==> src/rtl/bcd_pkg.sv <==
// Shared definitions for the binary-to-BCD converter: digit geometry,
// the add-3 threshold, the controller state encoding and the helper used
// to check that DIGITS is wide enough for BIN_W.
package bcd_pkg;

  localparam int BCD_DIGIT_W = 4;
  localparam int ADD3_THRESH = 5;

  typedef enum logic [1:0] {
    IDLE,
    SHIFT,
    DONE
  } state_t;

  // Smallest number of decimal digits d with 10^d > 2^bin_w - 1.
  function automatic int bcd_digits_needed(input int bin_w);
    longint unsigned max_val;
    longint unsigned pow10;
    int              d;
    max_val = (64'd1 << bin_w) - 64'd1;
    pow10   = 64'd1;
    d       = 0;
    for (int i = 0; i < 20; i++) begin
      if (pow10 <= max_val) begin
        pow10 = pow10 * 64'd10;
        d     = d + 1;
      end
    end
    return d;
  endfunction

endpackage

==> src/rtl/bcd_digit_adj.sv <==
// One double-dabble correction cell: a BCD digit of 5 or more gets 3 added
// so that the following left shift carries correctly into the next digit.
module bcd_digit_adj
  import bcd_pkg::*;
(
  input  logic [BCD_DIGIT_W-1:0] digit_in,
  output logic [BCD_DIGIT_W-1:0] digit_out
);

  // Add 3 within the digit; by construction the result never overflows 4 bits.
  always_comb begin
    digit_out = digit_in;
    if (digit_in >= BCD_DIGIT_W'(ADD3_THRESH)) begin
      digit_out = digit_in + BCD_DIGIT_W'(3);
    end
  end

endmodule

==> src/rtl/bin_to_bcd_seq.sv <==
// Sequential binary-to-BCD converter (shift-and-add-3, one bit per clock)
// with valid/ready handshakes on both sides and one conversion in flight.
// Optional feature: define BIN2BCD_EARLY_EXIT_EN to skip leading zero bits,
// so a conversion takes (index of highest set bit + 1) cycles instead of BIN_W.
module bin_to_bcd_seq
  import bcd_pkg::*;
#(
  parameter int BIN_W  = 8,
  parameter int DIGITS = 3
) (
  input  logic                          clk,
  input  logic                          rst_n,
  input  logic                          in_valid,
  output logic                          in_ready,
  input  logic [BIN_W-1:0]              bin_in,
  output logic                          out_valid,
  input  logic                          out_ready,
  output logic [BCD_DIGIT_W*DIGITS-1:0] bcd_out,
  output logic                          busy
);

  localparam int BCD_W = BCD_DIGIT_W * DIGITS;
  localparam int CNT_W = $clog2(BIN_W + 1);

  if (BIN_W < 1 || BIN_W > 32 || DIGITS < bcd_digits_needed(BIN_W)) begin : g_param_err
    $error("bin_to_bcd_seq: BIN_W must be 1..32 and DIGITS must cover 2^BIN_W-1");
  end

  state_t             state;
  logic [BIN_W-1:0]   shift_reg;
  logic [BCD_W-1:0]   digits;
  logic [CNT_W-1:0]   count;

  logic [BCD_W-1:0]   adj_digits;
  logic [BCD_W-1:0]   next_digits;
  logic [CNT_W-1:0]   load_n;
  logic [BIN_W-1:0]   load_shift;

  for (genvar g = 0; g < DIGITS; g++) begin : g_adj
    bcd_digit_adj u_adj (
      .digit_in  (digits[g*BCD_DIGIT_W +: BCD_DIGIT_W]),
      .digit_out (adj_digits[g*BCD_DIGIT_W +: BCD_DIGIT_W])
    );
  end

  // Corrected digits shift left by one, binary MSB enters digit 0 bit 0.
  assign next_digits = {adj_digits[BCD_W-2:0], shift_reg[BIN_W-1]};

`ifdef BIN2BCD_EARLY_EXIT_EN
  // Priority-encode the highest set bit and left-justify the operand so only significant bits are shifted.
  always_comb begin
    load_n = CNT_W'(1);
    for (int i = 0; i < BIN_W; i++) begin
      if (bin_in[i]) begin
        load_n = CNT_W'(i + 1);
      end
    end
    load_shift = bin_in << (BIN_W - int'(load_n));
  end
`else
  assign load_n     = CNT_W'(BIN_W);
  assign load_shift = bin_in;
`endif

  // Controller: accept in IDLE, iterate in SHIFT, hold the result in DONE until taken.
  always_ff @(posedge clk or negedge rst_n) begin
    if (!rst_n) begin
      state     <= IDLE;
      shift_reg <= '0;
      digits    <= '0;
      count     <= '0;
      bcd_out   <= '0;
      in_ready  <= 1'b1;
      out_valid <= 1'b0;
      busy      <= 1'b0;
    end else begin
      case (state)
        IDLE: begin
          if (in_valid) begin
            shift_reg <= load_shift;
            digits    <= '0;
            count     <= load_n;
            state     <= SHIFT;
            in_ready  <= 1'b0;
            busy      <= 1'b1;
          end
        end
        SHIFT: begin
          digits    <= next_digits;
          shift_reg <= shift_reg << 1;
          count     <= count - CNT_W'(1);
          if (count == CNT_W'(1)) begin
            state     <= DONE;
            busy      <= 1'b0;
            out_valid <= 1'b1;
            bcd_out   <= next_digits;
          end
        end
        DONE: begin
          if (out_ready) begin
            state     <= IDLE;
            out_valid <= 1'b0;
            in_ready  <= 1'b1;
          end
        end
        default: begin
          state     <= IDLE;
          in_ready  <= 1'b1;
          out_valid <= 1'b0;
          busy      <= 1'b0;
        end
      endcase
    end
  end

endmodule

==> config.mk <==
export PLATFORM = asap7
export DESIGN_NAME = bin_to_bcd_seq
export DESIGN_NICKNAME = d
export VERILOG_FILES = /design/src/rtl/bcd_pkg.sv /design/src/rtl/bcd_digit_adj.sv /design/src/rtl/bin_to_bcd_seq.sv
export SDC_FILE = /design/constraint.sdc
export NUM_CORES = 1
export LEC_CHECK = 0
export BUFFER_PORTS_ARGS = -buffer_cell BUFx2_ASAP7_75t_R
export CORE_UTILIZATION = 54
export CORNER = BC
export DETAILED_ROUTE_END_ITERATION = 6
export GPL_ROUTABILITY_DRIVEN = 1
export PLACE_DENSITY = 0.73
export SETUP_SLACK_MARGIN = 40.0
export SLEW_MARGIN = 30
export SYNTH_ARGS = -nofsm -noshare
export SYNTH_HDL_FRONTEND = slang
export SYNTH_HIERARCHICAL = 1
export SYNTH_MINIMUM_KEEP_SIZE = 0
export SYNTH_SLANG_ARGS = --single-unit
==> constraint.sdc <==
# times in ps, capacitances in fF
create_clock -name clk -period 197 [get_ports clk]
set_input_delay 39.4 -clock clk [delete_from_list [all_inputs] [get_ports clk]]
set_output_delay 39.4 -clock clk [all_outputs]
set_load 1 [all_outputs]
==> asap7_excerpts/config.mk <==
# From asap7/config.mk (excerpt)
# A value set with ?= is a default, which the design's own settings replace.
export DONT_USE_CELLS          = *x1p*_ASAP7* *xp*_ASAP7*
export DONT_USE_CELLS          += SDF* ICG*
export MIN_ROUTING_LAYER       ?= M2
export MIN_CLK_ROUTING_LAYER   ?= M4
export MAX_ROUTING_LAYER       ?= M7
==> asap7_excerpts/tech.lef <==
# From asap7/lef/asap7_tech_1x_201209.lef (excerpt)
LAYER M1
  TYPE ROUTING ;
  DIRECTION VERTICAL ;
  PITCH 0.036 ;
  WIDTH 0.018 ;
END M1
LAYER M2
  TYPE ROUTING ;
  DIRECTION HORIZONTAL ;
  WIDTH 0.018 ;
  PITCH 0.045 0.036 ;
END M2
LAYER M3
  TYPE ROUTING ;
  DIRECTION VERTICAL ;
  PITCH 0.036 ;
  WIDTH 0.018 ;
END M3
LAYER M4
  TYPE ROUTING ;
  DIRECTION HORIZONTAL ;
  PITCH 0.048 ;
  WIDTH 0.024 ;
END M4
LAYER M5
  TYPE ROUTING ;
  DIRECTION VERTICAL ;
  PITCH 0.048 ;
  WIDTH 0.024 ;
END M5
LAYER M6
  TYPE ROUTING ;
  DIRECTION HORIZONTAL ;
  PITCH 0.064 ;
  WIDTH 0.032 ;
END M6
LAYER M7
  TYPE ROUTING ;
  DIRECTION VERTICAL ;
  PITCH 0.064 ;
  WIDTH 0.032 ;
  TYPE ROUTING ;
  DIRECTION VERTICAL ;
END M7
# From asap7/lef/asap7sc7p5t_28_R_1x_220121a.lef (excerpt)
SITE asap7sc7p5t
  CLASS CORE ;
  SIZE 0.054 BY 0.270 ;
END asap7sc7p5t
==> asap7_excerpts/setRC.tcl <==
# From asap7/setRC.tcl (excerpt)
# kohm/um and fF/um, for estimates until the routed wires are extracted.
set_layer_rc -layer M2 -resistance 4.62311E-02 -capacitance 1.84542E-01
set_layer_rc -layer M3 -resistance 3.63251E-02 -capacitance 1.53955E-01
set_layer_rc -layer M4 -resistance 2.03083E-02 -capacitance 1.89434E-01
set_layer_rc -layer M5 -resistance 1.93005E-02 -capacitance 1.71593E-01
set_layer_rc -layer M6 -resistance 1.18619E-02 -capacitance 1.76146E-01
set_layer_rc -layer M7 -resistance 1.25311E-02 -capacitance 1.47030E-01
set_wire_rc -signal -resistance 3.23151E-02 -capacitance 1.73323E-01
set_wire_rc -clock -resistance 5.13971E-02 -capacitance 1.44549E-01
==> asap7_excerpts/cells.lib <==
/* An excerpt, not the whole library; the values are those that the flow read. Cells: for some kinds
   of gate, the type with the most instances after synthesis of the first run. It also covers part
   of the worst setup path after layout of the first run. Delay tables are given for some arcs of
   that path. Further tables are examples, with their first few index points only. Units and nominal
   conditions, the same in each file, are given once. Other cells, attributes and tables are
   omitted. */
/* asap7/lib/NLDM/asap7sc7p5t_INVBUF_RVT_FF_nldm_220122.lib.gz */
library (asap7sc7p5t_INVBUF_RVT_FF_nldm_211120) {
  delay_model : table_lookup;
  capacitive_load_unit (1,ff);
  leakage_power_unit : "1pW";
  time_unit : "1ps";
  voltage_unit : "1V";
  nom_temperature : 0;
  nom_voltage : 0.77;
  operating_conditions (PVT_0P77V_0C) {
    process : 1;
    temperature : 0;
    voltage : 0.77;
  }
  lu_table_template (delay_template_7x7_x1) {
    variable_1 : input_net_transition;
    variable_2 : total_output_net_capacitance;
  }
  cell (BUFx10_ASAP7_75t_R) {
    area : 0.20412;
    pin (Y) {
      direction : output;
      function : "A";
      timing () {
        related_pin : "A";
        timing_sense : positive_unate;
        timing_type : combinational;
        cell_fall (delay_template_7x7_x1) {
          index_1 ("5, 10, 20, 40, 80, 160, 320");
          index_2 ("5.76, 11.52, 23.04, 46.08, 92.16, 184.32, 368.64");
          values ( \
            "15.8289, 17.9918, 21.5712, 27.7819, 39.3631, 62.0046, 107.095", \
            "17.4576, 19.6198, 23.202, 29.4263, 41.002, 63.6441, 108.74", \
            "20.8897, 23.0289, 26.5795, 32.8028, 44.3868, 66.9552, 112.048", \
            "26.5554, 28.781, 32.426, 38.7152, 50.2992, 72.9324, 118.001", \
            "34.4097, 36.8139, 40.6709, 47.1225, 58.8231, 81.4444, 126.449", \
            "45.3563, 47.9265, 52.1035, 58.8488, 70.7194, 93.3192, 138.369", \
            "60.7827, 63.7239, 68.4157, 75.7286, 87.9632, 110.57, 155.526" \
          );
        }
      }
    }
    pin (A) {
      direction : input;
      capacitance : 1.3354;
    }
  }
  cell (INVx1_ASAP7_75t_R) {
    area : 0.04374;
    leakage_power () {
      value : 32.6162;
    }
    pin (Y) {
      direction : output;
      function : "!A";
    }
    pin (A) {
      direction : input;
      capacitance : 0.683716;
    }
  }
}
/* asap7/lib/NLDM/asap7sc7p5t_OA_RVT_FF_nldm_211120.lib.gz */
library (asap7sc7p5t_OA_RVT_FF_nldm_211120) {
  power_lut_template (power_template_7x7_x1) {
    variable_1 : input_transition_time;
    variable_2 : total_output_net_capacitance;
  }
  cell (OA21x2_ASAP7_75t_R) {
    area : 0.10206;
    leakage_power () {
      value : 118.393;
    }
    pin (Y) {
      direction : output;
      function : "(A1 * B) + (A2 * B)";
      internal_power () {
        related_pin : "B";
        when : "(!A1 * A2)";
        rise_power (power_template_7x7_x1) {
          index_1 ("5, 10");
          index_2 ("1.44, 2.88, 5.76");
          values ( \
            "0.2211, 0.231332, 0.242734", \
            "0.215092, 0.224645, 0.236653" \
          );
        }
      }
    }
    pin (A1) {
      direction : input;
      capacitance : 0.618357;
    }
    pin (A2) {
      direction : input;
      capacitance : 0.64849;
    }
    pin (B) {
      direction : input;
      capacitance : 0.636321;
    }
  }
}
/* asap7/lib/NLDM/asap7sc7p5t_SIMPLE_RVT_FF_nldm_211120.lib.gz */
library (asap7sc7p5t_SIMPLE_RVT_FF_nldm_250407) {
  lu_table_template (delay_template_7x7) {
    variable_1 : input_net_transition;
    variable_2 : total_output_net_capacitance;
  }
  cell (NAND2x1_ASAP7_75t_R) {
    area : 0.08748;
    cell_leakage_power : 73.0228;
    leakage_power () {
      value : 73.0228;
    }
    pin (Y) {
      direction : output;
      function : "(!A) + (!B)";
      timing () {
        related_pin : "B";
        timing_sense : negative_unate;
        timing_type : combinational;
        cell_rise (delay_template_7x7) {
          index_1 ("5, 10, 20, 40, 80, 160, 320");
          index_2 ("0.72, 1.44, 2.88, 5.76, 11.52, 23.04, 46.08");
          values ( \
            "6.22961, 8.31209, 12.2772, 19.9626, 35.14, 65.3641, 125.764", \
            "7.80387, 9.91639, 13.8902, 21.6295, 36.8554, 67.1283, 127.512", \
            "10.0462, 12.84, 17.2648, 25.0184, 40.2995, 70.6058, 131.058", \
            "13.3297, 16.99, 22.7989, 31.8865, 47.2529, 77.6117, 138.115", \
            "18.2496, 23.0692, 30.6842, 42.7136, 61.0688, 91.7357, 152.261", \
            "25.8527, 32.0535, 42.1948, 58.0262, 82.2779, 119.461, 180.477", \
            "38.1517, 46.3585, 59.5284, 80.5217, 112.785, 161.697, 236.168" \
          );
        }
      }
    }
    pin (A) {
      direction : input;
      capacitance : 1.07898;
    }
    pin (B) {
      direction : input;
      capacitance : 1.08055;
    }
  }
  cell (OR5x1_ASAP7_75t_R) {
    area : 0.11664;
    pin (Y) {
      direction : output;
      function : "(A) + (B) + (C) + (D) + (E)";
      timing () {
        related_pin : "A";
        timing_sense : positive_unate;
        timing_type : combinational;
        cell_fall (delay_template_7x7) {
          index_1 ("5, 10, 20, 40, 80, 160, 320");
          index_2 ("0.72, 1.44, 2.88, 5.76, 11.52, 23.04, 46.08");
          values ( \
            "24.8194, 27.9999, 33.1568, 41.6579, 56.3827, 83.6684, 137.092", \
            "25.8202, 29.002, 34.1527, 42.6577, 57.3906, 84.6676, 138.089", \
            "28.3299, 31.511, 36.6507, 45.1517, 59.8698, 87.1713, 140.596", \
            "33.325, 36.5633, 41.723, 50.2192, 64.9971, 92.2677, 145.692", \
            "40.8286, 43.9722, 49.1674, 57.8134, 72.8704, 100.342, 153.745", \
            "52.126, 55.4229, 60.6812, 69.2225, 84.1494, 111.89, 165.642", \
            "69.5679, 73.1669, 78.7508, 87.554, 102.501, 129.991, 183.79" \
          );
        }
      }
    }
    pin (A) {
      direction : input;
      capacitance : 0.56734;
    }
    pin (B) {
      direction : input;
      capacitance : 0.522478;
    }
    pin (C) {
      direction : input;
      capacitance : 0.520474;
    }
    pin (D) {
      direction : input;
      capacitance : 0.52088;
    }
    pin (E) {
      direction : input;
      capacitance : 0.561649;
    }
  }
}
/* asap7/lib/NLDM/asap7sc7p5t_SEQ_RVT_FF_nldm_220123.lib */
library (asap7sc7p5t_SEQ_RVT_FF_nldm_220123) {
  power_lut_template (passive_power_template_7x1) {
    variable_1 : input_transition_time;
  }
  cell (DFFASRHQNx1_ASAP7_75t_R) {
    area : 0.37908;
    leakage_power () {
      value : 190.671;
    }
    pin (QN) {
      direction : output;
      function : "IQN";
    }
    pin (CLK) {
      direction : input;
      capacitance : 0.503152;
      internal_power () {
        when : "(!D * !RESETN * !SETN * !QN)";
        rise_power (passive_power_template_7x1) {
          index_1 ("5, 10");
          values ( \
            "0.3345, 0.32966" \
          );
        }
      }
    }
    pin (D) {
      direction : input;
      capacitance : 0.623429;
    }
    pin (RESETN) {
      direction : input;
      capacitance : 0.802909;
    }
    pin (SETN) {
      direction : input;
      capacitance : 1.16446;
    }
    ff (IQN,IQNN) {
      clear : "!SETN";
      clocked_on : "CLK";
      next_state : "!D";
      preset : "!RESETN";
    }
  }
}
### Word-level counts from Yosys, hierarchy flattened

Cells that the tools add are included.
W data, S select, Z words.

| cells by class | value |
|---|---|
| add/sub/neg operators | 4 |
| $lt $le $gt $ge | 3 |
| equality and inequality tests | 6 |
| mux-type cells | 22 |
| bitwise gates (word level) | 3 |
| reduce and logical (&&, ||, !) cells | 8 |

Operator list:

| cell | number |
|---|---|
| $pmux W12 S2 | 1 |
| $pmux W8 S2 | 1 |
| $ge A4 B3 Y1 const B | 3 |
| $mux W12 | 1 |
| $mux W4 | 3 |
| $reduce_and A3 Y1 | 4 |
| $pmux W1 S3 | 3 |
| $add A4 B2 Y4 const B | 2 |
| $mux W8 | 1 |
| $pmux W4 S2 | 1 |
| $mux W1 | 6 |
| $mux W2 | 3 |
| $ne A2 B2 Y1 const B | 3 |
| $pmux W2 S3 | 1 |
| $eq A4 B1 Y1 const B | 1 |
| $reduce_and A2 Y1 | 2 |
| $sub A4 B1 Y4 const B | 1 |
| $add A3 B2 Y3 const B | 1 |
| $mux W3 | 1 |
| $not A1 Y1 | 3 |
| $eq A2 B1 Y1 const B | 1 |
| $eq A2 B2 Y1 const B | 1 |
| $logic_not A2 Y1 | 1 |
| $reduce_bool A2 Y1 | 1 |

| storage, ports and cells | value |
|---|---|
| register bits after elaboration | 41 |
| bits of input ports | 12 |
| output and inout bits | 15 |
| word-level logic and storage cells | 54 |

### Longest topological paths before layout

Gate-level depths: netlist of the first run.

| depth | value |
|---|---|
| word-level depth | 3 |
| gate-level depth with buffers | 6 |
| depth with buffers taken out | 5 |

### Hierarchy

Netlist of the first run, hierarchy kept.

Modules (own cells, without submodules):

| module | times used | cells each | area each (µm²) | seq. area each (µm²) |
|---|---|---|---|---|
| bin_to_bcd_seq | 1 | 181 | 27.338 | 15.542 |
| bcd_digit_adj | 3 | 13 | 1.283 | 0.000 |

### Least setup slack after synthesis of the first run

No wires, ideal clock.

| timing | value |
|---|---|
| path type | register to register |
| from | register state[1] |
| to | register bcd_out[0] |
| library setup time | 14.6 ps |
| arrival | 155.6 ps |
| data required time | 182.4 ps |
| setup slack | 26.8 ps |
| stages on the path, launching flop included | 7 |
| path buffers | 2 |
| period minus slack after synthesis | 170.2 ps |
| path through | DFFASRHQNx1 > INVx2 > OR5x1 > BUFx6f > BUFx12f > NAND2x1 > OA21x2 |

| between the ends | value |
|---|---|
| cells in the longest elaborated chain, start to end | 2 |

Ends and longest elaborated chain:

| what | line | text |
|---|---|---|
| start, declared | bin_to_bcd_seq.sv:29 | `state_t state;` |
| start signal, assigned | bin_to_bcd_seq.sv:68 | `state <= IDLE;` |
| start signal, assigned | bin_to_bcd_seq.sv:83 | `state <= SHIFT;` |
| start signal, assigned | bin_to_bcd_seq.sv:93 | `state <= DONE;` |
| $eq A2 B1 Y1 | bin_to_bcd_seq.sv:77 | `case (state)` |
| $reduce_and A2 Y1 (no source line) | n/a |  |
| end signal, assigned | bin_to_bcd_seq.sv:96 | `bcd_out <= next_digits;` |
| end, declared | bin_to_bcd_seq.sv:18 | `output logic [BCD_DIGIT_W*DIGITS-1:0] bcd_out,` |

Every way passes these cells.
A chain may end at the register's enable or synchronous reset.

### Worst setup path after layout of the first run

Ends and elaborated chain as after synthesis.

### Use of the excerpt's cells after synthesis of the first run

Instances and area:

| cell | number | area of all instances (µm²) |
|---|---|---|
| INVx1 | 45 | 1.968 |
| DFFASRHQNx1 | 41 | 15.542 |
| OA21x2 | 20 | 2.041 |
| NAND2x1 | 14 | 1.225 |
| OR5x1 | 1 | 0.117 |
| types not in the excerpt (21) | 99 | 10.293 |
| all cells | 220 | 31.187 |

### Slew, load and delay along the final worst setup path of the first run

Loads are pin plus wire capacitance. Wire resistance can move a delay away from a plain table lookup.

| launch | value |
|---|---|
| path type | register to register |
| launch clock arrival | 39.6 ps |

Arcs:

| cell | pins | edges | input wire delay (ps) | input slew (ps) | output load (fF) | arc delay (ps) | arrival at the output (ps) |
|---|---|---|---|---|---|---|---|
| DFFASRHQNx1 | CLK->QN | rise->rise | 0.0 | 27.3 | 3.66 | 54.5 | 94.1 |
| INVx2 | A->Y | rise->fall | 0.4 | 32.7 | 2.19 | 9.8 | 104.2 |
| OR5x1 | A->Y | fall->fall | 0.2 | 12.9 | 3.72 | 37.2 | 141.7 |
| BUFx10 | A->Y | fall->fall | 0.1 | 27.8 | 9.35 | 24.1 | 165.9 |
| NAND2x1 | B->Y | fall->rise | 0.7 | 11.4 | 0.72 | 8.1 | 174.7 |
| OA21x2 | B->Y | rise->rise | 0.1 | 13.0 | 0.88 | 16.7 | 191.4 |

| end of the path | value |
|---|---|
| arrival | 191.5 ps |
| data required time | 224.1 ps |
| setup slack | 32.7 ps |

==> metrics, run 1 <==
crit-path max cell delay 54 ps; DRT iter0 DRCs 40; Setup TNS 0 ps; die footprint 91.6 µm²; htree depth 2; final WL 528 µm; Max Slew Vio Count 0; fraction of layout cells with a size suffix above 1 32.2%; gr ovfl total 0; Final Setup Violations 0; CTS root buffer BUFx2; Sink Count 41; GPL Wtd Cong 0.536; vias in the first global route 1996; Syn Area/Cell 0.142 µm²; hold violation count in the final report 0; M3 Routed Length 270 µm; row count 27; Final period util 83.4%; switch share 36.9%; CP max stage cell DFFASRHQNx1; vias per cell 6.15; final net count 312; area delta synth->final 22.9%; Yosys warning count 35; NetSw 0.655 mW; most frequent cells in the layout INVx1, DFFASRHQNx1, TIEHIx1; worst vdd ir 8150 µV; clock latency on the worst-skew pair 40 ps; status finished, final reports clean; P_leak 18.0 nW; Top Ports 27; IO buf count 26; number of CTS-inserted buffers 5; M2 wire length 194 µm; Reg power frac 34.3%; post-DP HPWL 345 µm; achievable clock frequency 6090 MHz; Initial Utilization 56.5%; Worst Max-Slew Pin Slew 55.8 ps; PD cells 46700 nW/µm²; clk_skew 4.19 ps; Die Y 9.57 µm; Hold WC Path Type in2reg; first-pass GRT wire length 884 µm; DR pass1 iterations 3; Die W 9.57 µm; clock share of power 11.8%; CP Capture Type flip-flop; total power 1.78 mW; Final min period 164 ps; cell count after synthesis 218; worst relative slew slack 82.5%; residual DRC count 0; total core area 54.7 µm²; CTS tree done; Critical Path Fanout Max 7; Tot GR Track Use 7.58%; CP Cell Sequence INVx2, OR5x1, BUFx10, NAND2x1, OA21x2; Mapped Area 30.9 µm²; per-cell routed wire length 1.49 µm; Non-Filler Cell Area, Final 38.0 µm²; Routed Antenna Nets 0; Worst Path Arrival 191 ps; RSZ-0062 raised after global routing yes; critical path startpoint category flip-flop; # diodes 0; Logic pwr share 53.9%; Via Count 2184; Int Power 1.12 mW; most common cell after layout, fill and taps aside INVx1; Crit Path Class reg2reg; Critical Path RT 224 ps; max cap viols 0; DP Area 35.8 µm²; largest net degree at the start of global routing 26; CTS clk-pin slew, worst paths 27 ps; Longest Clk Path Bufs 2; routed length on M4 46 µm
[area by class of cell]
cell class | count | area (µm²)
Tie cell | 41 | 1.79
Multi-Input combinational cell | 118 | 12.2
Fill cell | 304 | 16.7
Sequential cell | 41 | 15.5
Tap cell | 54 | 1.57
Clock buffer | 8 | 0.904
Timing Repair Buffer | 44 | 3.82
Inverter | 49 | 2.22
[path summary, 6_finish.rpt]
check                        startpoint  depth (start not counted)      endpoint  slack, ps
min reg2reg                shift_reg[1]                          1  shift_reg[1]         40
max in group asynchronous         rst_n                          3     digits[8]        126
min in group asynchronous         rst_n                          2  shift_reg[4]         13
max reg2reg                    state[1]                          5    bcd_out[0]         33
min                           bin_in[0]                          2  shift_reg[0]         10
max                            state[1]                          5    bcd_out[0]         33
[per-stage QoR]
stage          setup WS [ps]  util [%]  instances  hold WS (ps)
4_1_cts                 35.0      68.8        351          2.20
3_5_place_dp            27.3      65.5        335          39.3
5_1_grt                 29.8      69.5        355          5.62
6_report                32.7      69.5        355          9.79
3_3_place_gp            28.5      65.5        335          38.7
2_1_floorplan           27.0         -        258          13.6
[routing by layer]
layer | share of wire (%) | global-route usage [%] | up-vias
M1 | - | - | 852
M2 | 37 | 15.9 | 1209
M5 | 3.0 | 2.21 | 0
M7 | 0 | 0 | -
M4 | 8.7 | 2.89 | 17
M3 | 51 | 15.9 | 106
M6 | 0 | 0 | 0
[critical path: cells and delay by family, from the launching register on]
family / cells / cell delay, ps
AO/OA/AOI/OAI: 1 / 17
AND/OR/NAND/NOR: 2 / 45
buffers and inverters: 2 / 34
flip-flops: 1 / 54
[power by group through the flow]
stage | clock, mW | combinational (mW) | sequential [mW]
finish | 0.210 | 0.958 | 0.609
floorplan | 0 | 0.751 | 0.621
global route | 0.220 | 1.01 | 0.617
CTS | 0.212 | 0.940 | 0.610
global placement | 0 | 0.875 | 0.629
detailed placement | 0 | 0.883 | 0.630
[what timing repair did]
item	CTS	global route
setup buffers	6	2
cloned	2	1
resized for setup	5	3
pin swaps	1	0
hold buffers	0	1
hold endpoints to repair	0	4
setup endpoints to repair	26	23
Power figures use the tool's default switching activity.
==> run 2, diff against run 1 <==
CORE_UTILIZATION = 53   (was 54)
PLACE_DENSITY = 0.75   (was 0.73)
clock period = 130 ps   (was 197 ps; I/O delays follow)
==> metrics, run 2 (synthesis results as in run 1) <==
total power 3.08 mW (+73%); largest net degree at the start of global routing 22 (-15%); reg2reg end bcd_out[4]; Top Ports 27 (unchanged); CP Capture Type flip-flop; clock latency on the worst-skew pair 39 ps (about the same); Crit Path Class reg2reg; most frequent cells in the layout BUFx3, DFFASRHQNx1, TIEHIx1; first-pass GRT wire length 1000 µm (+14%); Worst Max-Slew Pin Slew 36.2 ps (-19.6 ps); worst flop-to-flop path startpoint state[1]; R2R setup slack -28 ps (-60 ps); Reg power frac 29.7% (-4.6 points); clk_skew 3.50 ps (-0.695 ps); per-cell routed wire length 1.48 µm (-0.23%); Hold WC Path Type in2reg; CTS clk-pin slew, worst paths 25 ps (-2 ps); IO buf count 26 (unchanged); worst reg2reg path depth 5 (unchanged); vias per cell 5.89 (-4.2%); post-DP HPWL 410 µm (+19%); Longest Clk Path Bufs 2 (unchanged); Die Y 9.64 µm (+0.74%); CTS tree done; fraction of layout cells with a size suffix above 1 44.7% (+12 points); row count 28 (+3.7%); gr ovfl total 0 (unchanged); GPL Wtd Cong 0.543 (+1.4%); hold violation count in the final report 0 (unchanged); Tot GR Track Use 8.65% (+1.1 points); critical path startpoint category flip-flop; hold wc startpoint out_ready; Via Count 2386 (+9.2%); status finished with violations; area delta synth->final 39.3%; most common cell after layout, fill and taps aside BUFx3; switch share 35.8% (-1.1 points); max cap viols 0 (unchanged); final worst setup slack -27.6 ps (-60.3 ps); Max Slew Vio Count 0 (unchanged); PD cells 71400 nW/µm² (+53%); achievable clock frequency 6340 MHz (+4.3%); worst vdd ir 13600 µV (+66%); hold depth 3 (+1); M3 Routed Length 326 µm (+21%); Die W 9.64 µm (+0.74%); number of CTS-inserted buffers 5 (unchanged); total core area 57.6 µm² (+5.2%); htree depth 2 (unchanged); DRT iter0 DRCs 35 (-13%); die footprint 92.9 µm² (+1.5%); Final period util 121% (+38 points); failing checks negative setup slack; P_leak 23.0 nW (+28%); CP max stage cell DFFASRHQNx1; Final Setup Violations 56 (+56); Finished Layout Cells 405 (+14%); Final min period 158 ps (-6.73 ps); Routed Antenna Nets 0 (unchanged); Critical Path Fanout Max 15 (+8); hold_ws 1.59 ps (-8.20 ps); Final Util 74.9% (+5.4 points); Int Power 1.97 mW (+76%); DR pass1 iterations 4 (+1); # fillers 299 (-1.6%); Sink Count 41 (unchanged); Initial Utilization 53.7% (-2.8 points); # diodes 0 (unchanged); CTS root buffer BUFx2; NetSw 1.10 mW (+68%); routed length on M4 56 µm (+22%); Critical Path RT 157 ps (-67 ps); WHS Endpoint state[1]; Worst Path Arrival 185 ps (-7 ps); crit-path max cell delay 49 ps (-5 ps); placed insts 367 (+9.6%); vias in the first global route 2242 (+12%); M2 wire length 204 µm (+5.2%); Setup TNS -902 ps (-902 ps); RSZ-0062 raised after global routing yes; worst relative slew slack 88.7% (+6.1 points); CP Cell Sequence INVx2, OR5x1, BUFx6f, NAND2x1, OA21x2; residual DRC count 0 (unchanged); final WL 601 µm (+14%); Logic pwr share 62.4% (+8.5 points); clock share of power 7.9% (-3.9 points); final net count 361 (+16%)
[run 2: worst max-delay path: cells and delay by family, from the launching register on]
family	cells	cell delay, ps
buffers and inverters	2	29
AOI/OAI and AO/OA	1	16
and+or+nand+nor	2	50
DFF	1	49
[run 2: layer usage]
metal | vias up | track usage [%] | part of all wire, %
M5 | 0 | 2.22 | 2.2
M6 | 0 | 0 | 0
M3 | 122 | 19.3 | 54
M1 | 951 | - | -
M4 | 18 | 2.81 | 9.3
M2 | 1295 | 17.5 | 34
M7 | - | 0 | 0
[run 2: through the flow]
step                setup WS (ps)  area, µm²
global route                -32.6       43.1
detailed placement          -28.5       38.9
finish                      -27.6       43.1
global placement            -26.4       38.9
floorplan                   -39.9       33.1
CTS                         -27.6       42.2
[run 2: final cells by class]
class	instances	area [µm²]	share of cell area, %
Sequential cell	41	15.5	36.1
Tie cell	41	1.79	4.16
Tap cell	56	1.63	3.79
Inverter	49	2.36	5.48
Multi-Input combinational cell	119	12.5	29.1
Timing Repair Buffer	92	8.62	20.0
Clock buffer	7	0.612	1.42
[run 2: worst max-delay path by stage]
stage	startpoint	to	slack, ps	cells past startpoint
after floorplan	count[1]	bcd_out[0]	-40	6
after global placement	count[2]	bcd_out[2]	-26	5
after detailed placement	count[2]	bcd_out[2]	-28	5
after CTS	state[1]	bcd_out[4]	-28	5
after global routing	state[1]	bcd_out[4]	-33	5
final	state[1]	bcd_out[4]	-28	5
[run 2: timing repair]
| action | 4_1_cts | 5_1_grt |
|---|---|---|
| hold endpoints to repair | 11 | 0 |
| gates resized for setup | 27 | 5 |
| cloned | 3 | 0 |
| pin swaps | 13 | 6 |
| endpoints found under the setup margin | 56 | 56 |
| hold buffers | 4 | 0 |
| setup buffers | 16 | 8 |
[run 2: power by group through the flow]
stage	logic (mW)	registers (mW)	clock network [mW]
after floorplan	1.16	0.950	0
after global placement	1.56	0.944	0
after detailed placement	1.57	0.947	0
after CTS	1.84	0.915	0.244
after global routing	2.00	0.926	0.255
final	1.92	0.914	0.243
==> run 3, diff against run 2 <==
CORE_UTILIZATION = 54   (was 53)
CTS_BUF_LIST = BUFx8_ASAP7_75t_R   (was not set)
PLACE_DENSITY = 0.76   (was 0.75)
REMOVE_ABC_BUFFERS = 1   (was not set)
==> metrics, run 3 (synthesis results as in run 1) <==
per-cell routed wire length 1.48 µm (about the same); hold violation count in the final report 0 (unchanged); final net count 358 (-0.83%); Final period util 123% (+1.9 points); worst vdd ir 14600 µV (+7.6%); P_leak 22.4 nW (-2.9%); final WL 595 µm (-1.0%); CP max stage cell DFFASRHQNx1; Top Ports 27 (unchanged); PD cells 73600 nW/µm² (+3.1%); total core area 54.7 µm² (-4.9%); DRT iter0 DRCs 65 (+86%); critical path startpoint category flip-flop; crit-path max cell delay 47 ps (-2 ps); GPL Wtd Cong 0.525 (-3.2%); Tot GR Track Use 8.67% (+0.017 points); Worst Path Arrival 183 ps (-2 ps); gr ovfl total 0 (unchanged); Die W 9.57 µm (-0.74%); worst reg2reg path depth 5 (unchanged); # diodes 0 (unchanged); R2R setup slack -30 ps (-2 ps); worst flop-to-flop path startpoint state[1]; Critical Path Fanout Max 12 (-3); placed insts 366 (-0.27%); vias per cell 5.87 (-0.31%); CTS tree done; Longest Clk Path Bufs 2 (unchanged); Final Setup Violations 43 (-23%); # fillers 264 (-12%); DR pass1 iterations 4 (unchanged); Die Y 9.57 µm (-0.74%); Max Slew Vio Count 0 (unchanged); largest net degree at the start of global routing 19 (-14%); worst relative slew slack 86.6% (-2.0 points); achievable clock frequency 6250 MHz (-1.5%); CP Capture Type flip-flop; die footprint 91.6 µm² (-1.5%); Hold WC Path Type in2async; area delta synth->final 38.3%; max cap viols 0 (unchanged); final worst setup slack -30.0 ps (-2.42 ps); most frequent cells in the layout BUFx3, INVx1, DFFASRHQNx1, TIEHIx1, OA21x2; CP Cell Sequence INVx2, OR5x1, BUFx6f, NAND2x1, OA21x2; IO buf count 26 (unchanged); Critical Path RT 153 ps (-5 ps); htree depth 2 (unchanged); Worst setup startpoint state[1]; CTS root buffer BUFx8; clock latency on the worst-skew pair 37 ps (-2 ps); CTS clk-pin slew, worst paths 13 ps (-12 ps); failing checks negative setup slack; first-pass GRT wire length 999 µm (-0.50%); total power 3.15 mW (+2.3%); number of CTS-inserted buffers 5 (unchanged); Final min period 160 ps (+2.42 ps); status finished with violations; Via Count 2355 (-1.3%); post-DP HPWL 420 µm (+2.3%); Sink Count 41 (unchanged); clk_skew 2.15 ps (-1.35 ps); fraction of layout cells with a size suffix above 1 42.1% (-2.6 points); Crit Path Class reg2reg; reg2reg end bcd_out[1]; Routed Antenna Nets 0 (unchanged); Finished Layout Cells 401 (-0.99%); residual DRC count 0 (unchanged); row count 27 (-3.6%); vias in the first global route 2281 (+1.7%); most common cell after layout, fill and taps aside BUFx3; Worst Max-Slew Pin Slew 42.8 ps (+6.53 ps); Initial Utilization 56.5% (+2.8 points); RSZ-0062 raised after global routing yes
run 3: changes by cell type in the layout (fill, tap and decap cells not counted), moves of 4 or more:
cell	before	now
BUFx2	21	13
INVx1	36	44
INVx2	12	5
BUFx6f	13	7
BUFx3	63	68
BUFx8	1	5
run 3: worst max-delay path by stage:
stage                             to  slack [ps]
after floorplan           bcd_out[0]        -119
after global placement    bcd_out[2]         -29
after detailed placement  bcd_out[3]         -31
after CTS                 bcd_out[6]         -27
after global routing      bcd_out[1]         -33
final                     bcd_out[1]         -30
run 3: layout make-up:
class | instances | area (µm²) | area share, %
multi-input cells | 120 | 12.6 | 29.5
inverters | 49 | 2.25 | 5.25
clock inverters | 3 | 0.204 | 0.477
tie cells | 41 | 1.79 | 4.19
well taps | 54 | 1.57 | 3.68
repair buffers | 88 | 7.92 | 18.5
clock buffers | 5 | 0.875 | 2.04
flip-flops and latches | 41 | 15.5 | 36.3
run 3: worst max-delay path: cells and delay by family, from the launching register on:
family	cells	cell delay [ps]
AOI/OAI and AO/OA	1	17
buffers and inverters	2	28
DFF	1	47
and+or+nand+nor	2	51
run 3: stage by stage:
step	setup TNS [ps]	area [µm²]	utilization (%)	worst slack, ps	hold slack (ps)
after floorplan	-3503	31.7	-	-119	0.208
after global placement	-830	38.5	70.5	-28.6	30.4
after detailed placement	-885	38.5	70.5	-30.6	30.4
after CTS	-845	42.1	77.0	-27.5	0.382
after global routing	-1058	42.8	78.2	-32.7	2.65
final	-917	42.8	78.2	-30.0	2.45
run 3: routing by layer:
metal / track usage [%] / vias up / share of wire [%] / wire [µm]
M6: 0 / 0 / 0 / 0
M1: - / 947 / - / -
M2: 17.6 / 1258 / 33 / 197
M7: 0 / - / 0 / 0
M5: 2.59 / 0 / 2.4 / 14
M4: 3.08 / 18 / 10 / 60
M3: 18.8 / 132 / 54 / 322
run 3: power breakdown:
group | internal (mW) | switching, mW | leakage (nW)
clock network | 0.185 | 0.169 | 0.892
registers | 0.788 | 0.128 | 4.70
logic | 1.07 | 0.811 | 16.8
run 3: what timing repair did:
item	CTS	global route
cloned	2	1
endpoints found under the setup margin	56	56
hold buffers	1	1
setup buffers	17	5
pin swaps	17	19
gates resized for setup	29	2
hold endpoints to repair	9	1
